===== src/rtl/init_reset_pkg.sv =====
// Shared encodings for the fabric reset sequencer: FSM states and the bit
// positions of each resynchronized input inside the synchronizer vector.
package init_reset_pkg;

    typedef enum logic [2:0] {
        S_POR       = 3'd0,
        S_WAIT_INIT = 3'd1,
        S_WAIT_LOCK = 3'd2,
        S_HOLD      = 3'd3,
        S_RUN       = 3'd4
    } state_e;

    // Done-flag bit order matches INIT_DONE_REQ_MASK: {XCVR,SRAM,USRAM,DEVICE}
    localparam int DONE_DEVICE = 0;
    localparam int DONE_USRAM  = 1;
    localparam int DONE_SRAM   = 2;
    localparam int DONE_XCVR   = 3;
    localparam int SYNC_POR    = 4;
    localparam int SYNC_LOCK   = 5;
    localparam int SYNC_EXT    = 6;
    localparam int SYNC_WIDTH  = 7;

endpackage


===== src/rtl/init_reset_sequencer_if.sv =====
// Signal bundle between the init monitor side and the fabric reset sequencer.
interface init_reset_sequencer_if;

    logic       FABRIC_POR_N;
    logic       DEVICE_INIT_DONE;
    logic       USRAM_INIT_DONE;
    logic       SRAM_INIT_DONE;
    logic       XCVR_INIT_DONE;
    logic       PLL_LOCK;
    logic       EXT_RST_N;
    logic       FABRIC_RESET_N;
    logic       INIT_TIMEOUT;
    logic [2:0] STATE;

    modport master (
        output FABRIC_POR_N, DEVICE_INIT_DONE, USRAM_INIT_DONE, SRAM_INIT_DONE,
               XCVR_INIT_DONE, PLL_LOCK, EXT_RST_N,
        input  FABRIC_RESET_N, INIT_TIMEOUT, STATE
    );

    modport slave (
        input  FABRIC_POR_N, DEVICE_INIT_DONE, USRAM_INIT_DONE, SRAM_INIT_DONE,
               XCVR_INIT_DONE, PLL_LOCK, EXT_RST_N,
        output FABRIC_RESET_N, INIT_TIMEOUT, STATE
    );

endinterface


===== src/rtl/init_reset_sync.sv =====
// WIDTH-bit multi-flop synchronizer; synchronous reset clears every stage so
// a reset forces all resynchronized inputs low until fresh samples arrive.
module init_reset_sync #(
    parameter int WIDTH  = 1,
    parameter int STAGES = 2
) (
    input  logic             clk,
    input  logic             rst,
    input  logic [WIDTH-1:0] async_i,
    output logic [WIDTH-1:0] sync_o
);

    logic [STAGES-1:0][WIDTH-1:0] stages_q;

    always_ff @(posedge clk) begin
        if (rst) begin
            stages_q <= '0;
        end else begin
            stages_q[0] <= async_i;
            for (int i = 1; i < STAGES; i++) begin
                stages_q[i] <= stages_q[i-1];
            end
        end
    end

    assign sync_o = stages_q[STAGES-1];

endmodule


===== src/rtl/init_reset_sequencer.sv =====
// Fabric reset sequencer: waits for POR, init-done flags, a filtered PLL lock
// and a minimum hold before releasing FABRIC_RESET_N; reports init timeout.
module init_reset_sequencer
    import init_reset_pkg::*;
#(
    parameter int         SYNC_STAGES        = 2,
    parameter int         LOCK_FILTER        = 8,
    parameter int         HOLD_CYCLES        = 16,
    parameter int         TIMEOUT_CYCLES     = 1000000,
    parameter logic [3:0] INIT_DONE_REQ_MASK = 4'b0001
) (
    input logic                   CLK,
    input logic                   RST,
    init_reset_sequencer_if.slave bus
);

    localparam int LW = $clog2(LOCK_FILTER + 1);
    localparam int HW = $clog2(HOLD_CYCLES + 1);
    localparam int TW = $clog2(TIMEOUT_CYCLES + 1);

    localparam logic [LW-1:0] LOCK_LAST = LW'(LOCK_FILTER - 1);
    localparam logic [LW-1:0] LOCK_MAX  = LW'(LOCK_FILTER);
    localparam logic [HW-1:0] HOLD_LAST = HW'(HOLD_CYCLES - 1);
    localparam logic [HW-1:0] HOLD_MAX  = HW'(HOLD_CYCLES);
    localparam logic [TW-1:0] TO_MAX    = TW'(TIMEOUT_CYCLES);

    logic [SYNC_WIDTH-1:0] async_vec;
    logic [SYNC_WIDTH-1:0] sync_vec;
    logic                  por_s;
    logic                  lock_s;
    logic                  ext_s;
    logic [3:0]            done_s;
    logic                  done_ok;

    state_e        state_q, state_d;
    logic [LW-1:0] lock_cnt_q, lock_cnt_d;
    logic [HW-1:0] hold_cnt_q, hold_cnt_d;
    logic [TW-1:0] to_cnt_q, to_cnt_d;
    logic          reset_n_q, reset_n_d;
    logic          timeout_q, timeout_d;
    logic          in_hold_or_run;

    assign async_vec = {bus.EXT_RST_N, bus.PLL_LOCK, bus.FABRIC_POR_N,
                        bus.XCVR_INIT_DONE, bus.SRAM_INIT_DONE,
                        bus.USRAM_INIT_DONE, bus.DEVICE_INIT_DONE};

    init_reset_sync #(
        .WIDTH (SYNC_WIDTH),
        .STAGES(SYNC_STAGES)
    ) u_sync (
        .clk    (CLK),
        .rst    (RST),
        .async_i(async_vec),
        .sync_o (sync_vec)
    );

    assign por_s   = sync_vec[SYNC_POR];
    assign lock_s  = sync_vec[SYNC_LOCK];
    assign ext_s   = sync_vec[SYNC_EXT];
    assign done_s  = sync_vec[DONE_XCVR:DONE_DEVICE];
    // Unrequired done bits are forced true so they may be tied low.
    assign done_ok = &(done_s | ~INIT_DONE_REQ_MASK);

    assign in_hold_or_run = (state_q == S_HOLD) || (state_q == S_RUN);

    always_comb begin
        state_d = state_q;
        case (state_q)
            S_POR:       if (por_s) state_d = S_WAIT_INIT;
            S_WAIT_INIT: if (done_ok) state_d = S_WAIT_LOCK;
            S_WAIT_LOCK: if (lock_s && lock_cnt_q == LOCK_LAST) state_d = S_HOLD;
            S_HOLD:      if (ext_s && hold_cnt_q == HOLD_LAST) state_d = S_RUN;
            S_RUN:       state_d = S_RUN;
            default:     state_d = S_POR;
        endcase

        // Abort conditions override normal progress, highest priority first.
        if (!por_s) begin
            state_d = S_POR;
        end else if (!done_ok && state_q inside {S_WAIT_LOCK, S_HOLD, S_RUN}) begin
            state_d = S_WAIT_INIT;
        end else if (!lock_s && in_hold_or_run) begin
            state_d = S_WAIT_LOCK;
        end else if (!ext_s && in_hold_or_run) begin
            state_d = S_HOLD;
        end

        lock_cnt_d = '0;
        hold_cnt_d = '0;
        to_cnt_d   = '0;
        // Counters only advance while the state is held; any entry clears them.
        if (state_d == state_q) begin
            case (state_q)
                S_WAIT_INIT: to_cnt_d = (to_cnt_q == TO_MAX) ? to_cnt_q : to_cnt_q + 1'b1;
                S_WAIT_LOCK: begin
                    if (lock_s) lock_cnt_d = (lock_cnt_q == LOCK_MAX) ? lock_cnt_q : lock_cnt_q + 1'b1;
                end
                S_HOLD: begin
                    if (ext_s) hold_cnt_d = (hold_cnt_q == HOLD_MAX) ? hold_cnt_q : hold_cnt_q + 1'b1;
                end
                default: ;
            endcase
        end

        timeout_d = timeout_q | (to_cnt_d == TO_MAX);
        reset_n_d = (state_d == S_RUN);
    end

    always_ff @(posedge CLK) begin
        if (RST) begin
            state_q    <= S_POR;
            lock_cnt_q <= '0;
            hold_cnt_q <= '0;
            to_cnt_q   <= '0;
            reset_n_q  <= 1'b0;
            timeout_q  <= 1'b0;
        end else begin
            state_q    <= state_d;
            lock_cnt_q <= lock_cnt_d;
            hold_cnt_q <= hold_cnt_d;
            to_cnt_q   <= to_cnt_d;
            reset_n_q  <= reset_n_d;
            timeout_q  <= timeout_d;
        end
    end

    assign bus.FABRIC_RESET_N = reset_n_q;
    assign bus.INIT_TIMEOUT   = timeout_q;
    assign bus.STATE          = state_q;

endmodule


===== src/flat_wrapper.sv =====
// flat-port wrapper written by rule: the top's interface ports become plain ports
module init_reset_sequencer_flat import init_reset_pkg::*;
#(
    parameter int         SYNC_STAGES        = 2,
    parameter int         LOCK_FILTER        = 8,
    parameter int         HOLD_CYCLES        = 16,
    parameter int         TIMEOUT_CYCLES     = 1000000,
    parameter logic [3:0] INIT_DONE_REQ_MASK = 4'b0001
)
  (CLK, RST, bus_FABRIC_POR_N, bus_DEVICE_INIT_DONE, bus_USRAM_INIT_DONE, bus_SRAM_INIT_DONE, bus_XCVR_INIT_DONE, bus_PLL_LOCK, bus_EXT_RST_N, bus_FABRIC_RESET_N, bus_INIT_TIMEOUT, bus_STATE);
  init_reset_sequencer_if bus_i ();
  input logic CLK;
  input logic RST;
  input wire logic [$bits(bus_i.FABRIC_POR_N)-1:0] bus_FABRIC_POR_N;
  input wire logic [$bits(bus_i.DEVICE_INIT_DONE)-1:0] bus_DEVICE_INIT_DONE;
  input wire logic [$bits(bus_i.USRAM_INIT_DONE)-1:0] bus_USRAM_INIT_DONE;
  input wire logic [$bits(bus_i.SRAM_INIT_DONE)-1:0] bus_SRAM_INIT_DONE;
  input wire logic [$bits(bus_i.XCVR_INIT_DONE)-1:0] bus_XCVR_INIT_DONE;
  input wire logic [$bits(bus_i.PLL_LOCK)-1:0] bus_PLL_LOCK;
  input wire logic [$bits(bus_i.EXT_RST_N)-1:0] bus_EXT_RST_N;
  output wire logic [$bits(bus_i.FABRIC_RESET_N)-1:0] bus_FABRIC_RESET_N;
  output wire logic [$bits(bus_i.INIT_TIMEOUT)-1:0] bus_INIT_TIMEOUT;
  output wire logic [$bits(bus_i.STATE)-1:0] bus_STATE;
  assign bus_i.FABRIC_POR_N = bus_FABRIC_POR_N;
  assign bus_i.DEVICE_INIT_DONE = bus_DEVICE_INIT_DONE;
  assign bus_i.USRAM_INIT_DONE = bus_USRAM_INIT_DONE;
  assign bus_i.SRAM_INIT_DONE = bus_SRAM_INIT_DONE;
  assign bus_i.XCVR_INIT_DONE = bus_XCVR_INIT_DONE;
  assign bus_i.PLL_LOCK = bus_PLL_LOCK;
  assign bus_i.EXT_RST_N = bus_EXT_RST_N;
  assign bus_FABRIC_RESET_N = bus_i.FABRIC_RESET_N;
  assign bus_INIT_TIMEOUT = bus_i.INIT_TIMEOUT;
  assign bus_STATE = bus_i.STATE;
  init_reset_sequencer #(.SYNC_STAGES(SYNC_STAGES), .LOCK_FILTER(LOCK_FILTER), .HOLD_CYCLES(HOLD_CYCLES), .TIMEOUT_CYCLES(TIMEOUT_CYCLES), .INIT_DONE_REQ_MASK(INIT_DONE_REQ_MASK)) u_core (.CLK(CLK), .RST(RST), .bus(bus_i));
endmodule

===== config.mk =====
export PLATFORM = asap7
export DESIGN_NAME = init_reset_sequencer_flat
export DESIGN_NICKNAME = d
export VERILOG_FILES = /design/src/rtl/init_reset_pkg.sv /design/src/rtl/init_reset_sequencer_if.sv /design/src/rtl/init_reset_sync.sv /design/src/rtl/init_reset_sequencer.sv /design/src/flat_wrapper.sv
export SDC_FILE = /design/constraint.sdc
export NUM_CORES = 1
export LEC_CHECK = 0
export BUFFER_PORTS_ARGS = -buffer_cell BUFx2_ASAP7_75t_R
export CORE_MARGIN = 3
export CORE_UTILIZATION = 55
export CORNER = TC
export CTS_CLUSTER_DIAMETER = 10
export CTS_CLUSTER_SIZE = 16
export DETAILED_ROUTE_END_ITERATION = 7
export HOLD_SLACK_MARGIN = 12.0
export PLACE_DENSITY = 0.75
export SYNTH_ARGS = -nofsm -noshare
export SYNTH_HDL_FRONTEND = slang
export SYNTH_SLANG_ARGS = --single-unit

===== constraint.sdc =====
# times in ps, capacitances in fF
create_clock -name CLK -period 886 [get_ports CLK]
set_clock_uncertainty 15 [all_clocks]
set_input_delay 88.6 -clock CLK [delete_from_list [all_inputs] [get_ports CLK]]
set_output_delay 88.6 -clock CLK [all_outputs]
set_load 2 [all_outputs]

==> results of run 1 <==
power groups by stage:
stage	Combinational (mW)	Sequential (mW)	Clock, mW
CTS	0.00329	0.0553	0.0272
detailed placement	0.00329	0.0578	0
global route	0.00351	0.0554	0.0290
floorplan	0.00333	0.0576	0
finish	0.00329	0.0553	0.0269
global placement	0.00328	0.0578	0
critical path, delay by kind of cell (launching register included):
| family | cells | cell delay [ps] |
|---|---|---|
| simple gates | 4 | 222 |
| compound gates | 2 | 74 |
| flops | 1 | 95 |
| buf+inv | 1 | 33 |
state kept, by name, indices dropped and copies added (netlist names):
signal	flops
u_core.bus.FABRIC_RESET_N	1
u_core.bus.INIT_TIMEOUT	1
u_core.bus.STATE	2
u_core.hold_cnt_q	5
u_core.lock_cnt_q	4
u_core.to_cnt_q	20
u_core.u_sync.stages_q	4
u_core.u_sync.sync_o	4
per-layer routing:
metal	GRT usage [%]	vias up	routed length (µm)
M1	-	852	-
M2	7.92	1105	220
M3	6.09	77	224
M4	1.80	9	45
M5	0.902	0	11
M6	0	0	0
M7	0	-	0
cells by family (layout without fill, tap and decap cells):
group,Yosys count,after routing,share of synthesized area (%)
buf+inv,34,39,7.83
simple gates,117,117,35.5
xor+xnor,13,13,6.47
compound gates,33,33,13.0
flops,41,41,37.1
worst max path at each step:
stage / startpoint / to / slack (ps) / cells after the start
2_1_floorplan: u_core.bus.STATE[0] / u_core.hold_cnt_q[3] / 513 / 10
3_5_place_dp: u_core.bus.STATE[0] / u_core.hold_cnt_q[2] / 437 / 7
3_3_place_gp: u_core.bus.STATE[0] / u_core.hold_cnt_q[3] / 437 / 7
6_report: u_core.bus.STATE[0] / u_core.hold_cnt_q[0] / 431 / 7
4_1_cts: u_core.bus.STATE[0] / u_core.hold_cnt_q[0] / 433 / 7
5_1_grt: u_core.bus.STATE[0] / u_core.hold_cnt_q[2] / 412 / 7
cells in the final DEF (no fill, tap or decap), types with 2 or more instances in the layout:
master    instances
BUFx2            16
INVx1            18
NAND2x1          13
OR2x2             2
OR3x1            14
NOR3x1            5
AND3x1           24
OAI21x1          11
AND5x1            7
AND4x1           11
AND2x2           13
INVx2             2
AOI21x1           5
OR5x1             2
OA211x2           4
XOR2x2            6
OA21x2            3
XNOR2x2           7
NOR2x1           10
OR4x1             6
AND3x2            2
DFFHQNx1         41
AO21x1            2
OR4x2             2
final cells by class:
class	count	area [µm²]
clock buffers	7	0.554
multi-input cells	163	17.7
fillers	314	21.8
well taps	54	1.57
inverters	21	1.05
flip-flops and latches	41	12.0
clock inverters	1	0.0729
repair buffers	10	0.729
per-stage QoR:
step           hold slack (ps)  area [µm²]  setup WS (ps)  utilization [%]
5_1_grt                   25.1        33.7            412             60.7
3_5_place_dp              31.7        33.0            437             59.5
3_3_place_gp              30.1        33.0            437             59.5
4_1_cts                   29.8        33.7            433             60.7
2_1_floorplan             30.1        32.2            513                -
6_report                  29.8        33.7            431             60.7
==> flow_summary.toml, run 1 <==
[synth]
ys_top_cells_by_area = "DFFHQNx1 37%, AND3x1 6.5%, OAI21x1 4.0%, OR3x1 3.8%, AND2x2 3.5%"
yosysMostFrequentCell = "DFFHQNx1"
ys_seq_elements = 41
async_reset_ff_share_pct = 0
syn_avg_cell_area_um2 = 0.135
yosys.area.top_type = "DFFHQNx1"
synth_area_um2 = 32.2
seq_area_frac_synth_pct = 37.1
yosysTopAreaCellShare_pct = 37.1
yosysWarnings = 1
synthesis.nets = 247
ys_types = 42
syn_inst = 238
synthTopCellsByCount = "41 x DFFHQNx1, 24 x AND3x1, 18 x INVx1"
synth_ff_type = "DFFHQNx1"

[critical_path]
cp.required_ps = 912
start_kind = "register"
rr_startpoint = "u_core.bus.STATE[0]"
worstReg2RegEnd = "u_core.hold_cnt_q[0]"
path_cells = "INVx2 > AND3x1 > OA21x2 > AO221x2 > NOR3x1 > AND4x1 > AND5x1"
rr_worst_depth = 7
path_class = "register to register"
critPathArrivalTime_ps = 481
crit_path_end_kind = "register"
slowest_stage = "DFFHQNx1"
critical_path_peak_fanout = 11
rrSetupSlack_ps = 431
crit_path_max_incr_delay_ps = 95

[placed_design]
dpl.cell_count = 289
port_buffers = 10
gp_congestion = 0.520
hpwl_um = 382

[route]
firstDrtPassIters = 4
ant_nets = 0
drt_iter0_drc = 90
vias = 2043
routed_wl_um = 502
viasPerCell = 6.88
drc = 0
wl_per_cell_um = 1.69

[power_and_ir_drop]
clkPwrFrac_pct = 31.5
powerDensity_nw_per_um2 = 2540
pwr-share-seq_pct = 64.7
total_power_mw = 0.0855
swShare_pct = 23.4
ir_drop_v = 0.000703
p_sw_mw = 0.0201
pwr-share-comb_pct = 3.8
p_int_mw = 0.0654
leakage_nw = 31.0

[clocking]
clock_tree.buffer_depth = 2
clkTransAtPathRegs_ps = 37
numCtsBuffers = 5
htree_levels = 2
cts_tree = "done"
hold_buffers = 0
cts.sinks = 41
cts_resized = 0
root_buffer = "BUFx2"
worstSkewPairLatency_ps = 55
cts.repair_timing.setup_buffer_count = 0

[timing]
hold_viol = 0
setup_viol = 0
fmax_mhz = 2200
rsz0062_at_grt = "false"
fin_crit_ps = 455
setup_tns_ps = 0
slew_headroom_pct = 65.6
fin_crit_sh_pct = 51.3
slew_violations = 0
tightestPinTransition_ps = 110

[min_path]
hold-path-endpoint = "u_core.u_sync.sync_o[5]"
hold_path_startpoint = "u_core.u_sync.stages_q[5]"
min_path_cells = 1
hold_path.class = "register to register"

[die]
rows = 27
die_width_um = 13.7
start_util_pct = 58.0
die_area_um2 = 186
dieHeight_um = 13.7
core_area_um2 = 55.5
io_pins = 14

[final_layout]
antennaDiodeCount = 0
nets = 251
drive_above_1_share_pct = 28.8
syn2layout_area_growth_pct = 4.53
stdcell_count = 297

[global_routing]
overflow = 0
grt_max_degree = 13
grt_pass1_vias = 1833
grt_first_pass_wirelength_um = 837
grt_use_total_pct = 3.43

[flow_run]
max_cap_viol_count = 0

[outcome]
status = "complete, no violations"
No activity file was read; power rests on OpenSTA's default activity.
==> inputs of run 2 (changes only) <==
==> constraint.sdc (replaced) <==
# times in ps, capacitances in fF
create_clock -name CLK -period 440 [get_ports CLK]
set_clock_uncertainty 15 [all_clocks]
set_input_delay 44 -clock CLK [delete_from_list [all_inputs] [get_ports CLK]]
set_output_delay 44 -clock CLK [all_outputs]
set_load 2 [all_outputs]
==> flow_summary.toml, run 2 (synthesis results as in run 1) <==
[placed_design]
dp_slack_ps = 43.0
gp_congestion = 0.532
port_buffers = 10
hpwl_um = 383

[timing]
setup_tns_ps = 0
slew_headroom_pct = 65.5
fin_crit_ps = 400
hold_viol = 0
slew_violations = 0
fin_crit_sh_pct = 90.8
rsz0062_at_grt = "false"
setup_viol = 0
fmax_mhz = 2500
tightestPinTransition_ps = 110
finalWorstSetupSlack_ps = 40.4

[die]
die_area_um2 = 186
die_width_um = 13.7
io_pins = 14
rows = 27
start_util_pct = 58.0
core_area_um2 = 55.5
dieHeight_um = 13.7

[power_and_ir_drop]
pwr-share-seq_pct = 56.4
leakage_nw = 33.5
clkPwrFrac_pct = 39.2
pwr-share-comb_pct = 4.4
ir_drop_v = 0.00225
p_int_mw = 0.154
swShare_pct = 22.2
p_sw_mw = 0.0437
powerDensity_nw_per_um2 = 5580

[critical_path]
path_buf_inv = 1
crit_path_end_kind = "register"
cp.required_ps = 472
critical_path_peak_fanout = 11
worstReg2RegEnd = "u_core.hold_cnt_q[3]"
path_cells = "INVx8 > AND3x2 > OA21x2 > OR3x1 > XNOR2x2 > AND4x1 > AND5x1"
rr_worst_depth = 7
rr_startpoint = "u_core.bus.FABRIC_RESET_N"
slowest_stage = "DFFHQNx1"
critPathArrivalTime_ps = 432
path_class = "register to register"
critPathTopFamily = "simple AND/OR/NAND/NOR gates"
crit_path_max_incr_delay_ps = 106
rrSetupSlack_ps = 40
start_kind = "register"

[route]
ant_nets = 0
routed_wl_um = 543
drt_iter0_drc = 45
routed.top_layer = "M5"
firstDrtPassIters = 2
wl_m4_um = 50
viasPerCell = 6.90
wl_m3_um = 257
wirelength_m2_um = 222
wl_per_cell_um = 1.73
drc = 0
vias = 2167

[flow_run]
max_cap_viol_count = 0

[global_routing]
overflow = 0
grt_max_degree = 14
grt_use_total_pct = 3.72
grt_pass1_vias = 2007
grt_first_pass_wirelength_um = 914

[outcome]
status = "complete, no violations"

[min_path]
min_path_cells = 4
hold-path-endpoint = "u_core.u_sync.stages_q[5]"
hold_path.class = "primary input to register"
hold_path_startpoint = "bus_PLL_LOCK"

[final_layout]
top_regs = "u_core.to_cnt_q (20), u_core.hold_cnt_q (5)"
antennaDiodeCount = 0
drive_above_1_share_pct = 33.5
largest_register_ffs = 20
nets = 268
regMostFlops = "u_core.to_cnt_q"
syn2layout_area_growth_pct = 9.78
layout_commonest_cell = "DFFHQNx1"
most-common-layout-cells = "41 x DFFHQNx1, 26 x BUFx2, 24 x AND3x1"

[clocking]
cts.sinks = 41
root_buffer = "BUFx2"
cts.repair_timing.setup_buffer_count = 0
cts_tree = "done"
clock_tree.buffer_depth = 2
numCtsBuffers = 5
clkTransAtPathRegs_ps = 42
worstSkewPairLatency_ps = 57
hold_buffers = 11
cts_resized = 0
htree_levels = 2
==> run 2: cell types whose count changed in the layout (fill, tap and decap cells not counted) <==
| cell | before | now |
|---|---|---|
| BUFx24 | 0 | 1 |
| BUFx2 | 16 | 26 |
| BUFx3 | 0 | 6 |
==> run 2: cell type report <==
class                           instances  area (µm²)
Fill cell                             285        20.1
Multi-Input combinational cell        163        17.7
Sequential cell                        41        12.0
Timing Repair Buffer                   27        2.06
Tap cell                               54        1.57
Inverter                               21        1.05
Clock buffer                            7       0.919
Clock inverter                          1      0.0729
==> run 2: stage by stage <==
step / hold slack, ps / instances / total power [mW] / cell area (µm²) / utilization [%]
finish: 18.4 / 314 / 0.197 / 35.4 / 63.7
global route: 15.4 / 314 / 0.201 / 35.4 / 63.7
CTS: 16.6 / 314 / 0.197 / 35.4 / 63.7
detailed placement: 30.6 / 295 / 0.123 / 33.6 / 60.5
global placement: 30.1 / 295 / 0.123 / 33.6 / 60.5
floorplan: 30.1 / 238 / 0.123 / 32.2 / -
==> run 2: worst max path at each step <==
stage / cells past startpoint / startpoint / endpoint
finish: 7 / u_core.bus.FABRIC_RESET_N / u_core.hold_cnt_q[3]
global route: 7 / u_core.hold_cnt_q[1] / u_core.hold_cnt_q[2]
CTS: 7 / u_core.hold_cnt_q[1] / u_core.hold_cnt_q[3]
detailed placement: 7 / u_core.hold_cnt_q[1] / u_core.hold_cnt_q[3]
global placement: 7 / u_core.bus.FABRIC_RESET_N / u_core.hold_cnt_q[3]
floorplan: 10 / u_core.bus.STATE[0] / u_core.hold_cnt_q[3]
==> run 2: metal layers <==
metal	up-vias	GRT usage, %
M2	1177	8.71
M5	0	0.946
M6	0	0
M3	90	6.76
M7	-	0
M4	14	1.67
M1	886	-
==> run 2: power groups by stage <==
| stage | logic (mW) | registers, mW | clock network, mW |
|---|---|---|---|
| global placement | 0.00703 | 0.116 | 0 |
| floorplan | 0.00668 | 0.116 | 0 |
| global route | 0.00929 | 0.111 | 0.0809 |
| CTS | 0.00866 | 0.111 | 0.0775 |
| detailed placement | 0.00704 | 0.116 | 0 |
| finish | 0.00876 | 0.111 | 0.0773 |
==> run 2: tightest hold or removal path: stages <==
cell    delay [ps]
BUFx2           15
BUFx2           17
BUFx2           17
AND2x2          18
==> inputs of run 3 (changes only) <==
--- a/config.mk
+++ b/config.mk
@@ -5,6 +5,7 @@
 export SDC_FILE = /design/constraint.sdc
 export NUM_CORES = 1
 export LEC_CHECK = 0
+export ABC_AREA = 1
 export BUFFER_PORTS_ARGS = -buffer_cell BUFx2_ASAP7_75t_R
 export CORE_MARGIN = 3
 export CORE_UTILIZATION = 55
==> flow_summary.toml, run 3 <==
[synth]
synthesis.nets = 322
yosysWarnings = 1
synthTopCellsByCount = "67 x NOR2x1, 41 x DFFHQNx1, 35 x INVx1"
synth_ff_type = "DFFHQNx1"
syn_inst = 313
yosys.area.top_type = "DFFHQNx1"
yosysTopAreaCellShare_pct = 30.4
synth_area_um2 = 39.3
seq_area_frac_synth_pct = 30.4
yosysMostFrequentCell = "NOR2x1"
ys_seq_elements = 41
async_reset_ff_share_pct = 0
syn_avg_cell_area_um2 = 0.126
ys_top_cells_by_area = "DFFHQNx1 30%, NOR2x1 15%, OAI21x1 7.4%, NAND2x1 6.5%, NAND3x1 5.3%"
ys_types = 27

[critical_path]
crit_path_end_kind = "register"
path_buf_inv = 3
path_cells = "INVx4 > NOR3x2 > NOR2x1 > NOR2x1 > INVx2 > OAI21x1 > AOI21x1 > NAND2x1 > AOI21x1 > BUFx3 > NAND2x2 > NOR2x1"
critical_path_peak_fanout = 9
crit_path_max_incr_delay_ps = 96
critPathMostFrequentCell = "NOR2x1"
critPathArrivalTime_ps = 413
rrSetupSlack_ps = 51
worst-path-stages = 12
start_kind = "register"
path_class = "register to register"
rr_worst_depth = 12
cp.required_ps = 464
slowest_stage = "DFFHQNx1"
critPathTopFamily = "simple AND/OR/NAND/NOR gates"

[power_and_ir_drop]
total_power_mw = 0.178
p_sw_mw = 0.0445
clkPwrFrac_pct = 30.7
pwr-share-seq_pct = 62.6
ir_drop_v = 0.00127
leakage_nw = 37.1
p_int_mw = 0.134
powerDensity_nw_per_um2 = 4170
swShare_pct = 25.0
pwr-share-comb_pct = 6.7

[route]
viasPerCell = 6.00
wl_m3_um = 289
drt_iter0_drc = 22
wirelength_m2_um = 263
firstDrtPassIters = 2
ant_nets = 0
vias = 2394
wl_m4_um = 37
routed_wl_um = 600
drc = 0
wl_per_cell_um = 1.50

[timing]
setup_tns_ps = 0
fmax_mhz = 2570
fin_crit_ps = 389
hold_viol = 0
slew_violations = 0
rsz0062_at_grt = "false"
setup_viol = 0
tightestPinTransition_ps = 146
fin_crit_sh_pct = 88.4
slew_headroom_pct = 54.5

[die]
die_width_um = 14.5
io_pins = 14
core_area_um2 = 68.2
dieHeight_um = 14.5
rows = 30
start_util_pct = 57.6
die_area_um2 = 209

[min_path]
min_path_cells = 4
hold_path.class = "primary input to register"

[clocking]
cts_resized = 0
cts_tree = "done"
clock_tree.buffer_depth = 2
hold_buffers = 11
root_buffer = "BUFx2"
cts.repair_timing.setup_buffer_count = 0
numCtsBuffers = 5
htree_levels = 2
worstSkewPairLatency_ps = 54
cts.sinks = 41
clkTransAtPathRegs_ps = 37

[flow_run]
max_cap_viol_count = 0

[placed_design]
placed_area_um2 = 41.3
port_buffers = 10
hpwl_um = 479
gp_congestion = 0.559

[global_routing]
grt_use_total_pct = 3.70
grt_first_pass_wirelength_um = 1050
overflow = 0
grt_max_degree = 16
grt_pass1_vias = 2284

[final_layout]
drive_above_1_share_pct = 22.7
final_area_um2 = 42.7
most-common-layout-cells = "67 x NOR2x1, 41 x DFFHQNx1, 35 x INVx1"
multi_input_area_um2 = 24.5
layout_commonest_cell = "NOR2x1"
fillCellCount = 393
top_regs = "u_core.to_cnt_q (20), u_core.hold_cnt_q (5)"
regMostFlops = "u_core.to_cnt_q"
regArea_um2 = 12.0
nets = 347
antennaDiodeCount = 0
largest_register_ffs = 20
syn2layout_area_growth_pct = 8.76

[outcome]
status = "complete, no violations"
## run 3: changes by cell type after synthesis, moves of 7 or more
cell and change:
BUFx3 -7, AND5x1 -7, AND4x1 -7, OR3x1 -14, AND3x1 -11, NAND2x1 +16
AOI21x1 +12, INVx1 +17, NAND3x1 +12, OAI21x1 +14, NOR2x1 +57
## run 3: metal layers
| metal | part of all wire (%) | GRT usage [%] |
|---|---|---|
| M7 | 0 | 0 |
| M6 | 0 | 0 |
| M5 | 1.7 | 0.778 |
| M4 | 6.2 | 1.31 |
| M3 | 48 | 7.13 |
| M2 | 44 | 8.68 |
## run 3: worst paths after layout
kind,startpoint,end
min,bus_EXT_RST_N,u_core.u_sync.stages_q[6]
max reg2reg,u_core.bus.FABRIC_RESET_N,u_core.to_cnt_q[6]
min reg2reg,u_core.u_sync.stages_q[5],u_core.u_sync.sync_o[5]
max,u_core.bus.FABRIC_RESET_N,u_core.to_cnt_q[6]
## run 3: final cells by class
cell class | instances | share of cell area [%]
clock inverter | 1 | 0.171
sequential | 41 | 28.0
multi-input combinational | 223 | 57.2
inverter | 40 | 4.44
tap | 60 | 4.09
timing repair buffer | 27 | 4.81
clock buffer | 7 | 1.30
## run 3: through the flow
stage          cells  util [%]  hold slack, ps  worst slack (ps)
6_report         399      62.6            22.7              51.0
5_1_grt          399      62.6            18.0              30.4
4_1_cts          399      62.6            20.4              50.9
3_5_place_dp     380      60.5            30.9              55.9
3_3_place_gp     380      60.5            30.6              56.6
2_1_floorplan    313         -            30.1              79.6
## run 3: logic make-up after synthesis
logic type | count (synthesis) | synth area share (%)
and+or+nand+nor | 157 | 41.5
AOI/OAI and AO/OA | 54 | 15.8
buffers and inverters | 49 | 7.35
DFF | 41 | 30.4
xor gates and xnor gates | 12 | 4.90
## run 3: power groups by stage
stage | logic [mW] | clock network (mW) | registers, mW
detailed placement | 0.0104 | 0 | 0.116
global route | 0.0126 | 0.0590 | 0.111
global placement | 0.0104 | 0 | 0.116
floorplan | 0.00901 | 0 | 0.116
finish | 0.0120 | 0.0547 | 0.111
CTS | 0.0120 | 0.0557 | 0.111
## run 3: worst register-to-register path: stages (launching register included)
cell and delay [ps]:
DFFHQNx1 96, INVx4 33, NOR3x2 25, NOR2x1 26, NOR2x1 23, INVx2 16
OAI21x1 13, AOI21x1 18, NAND2x1 14, AOI21x1 13, BUFx3 33, NAND2x2 30
NOR2x1 18
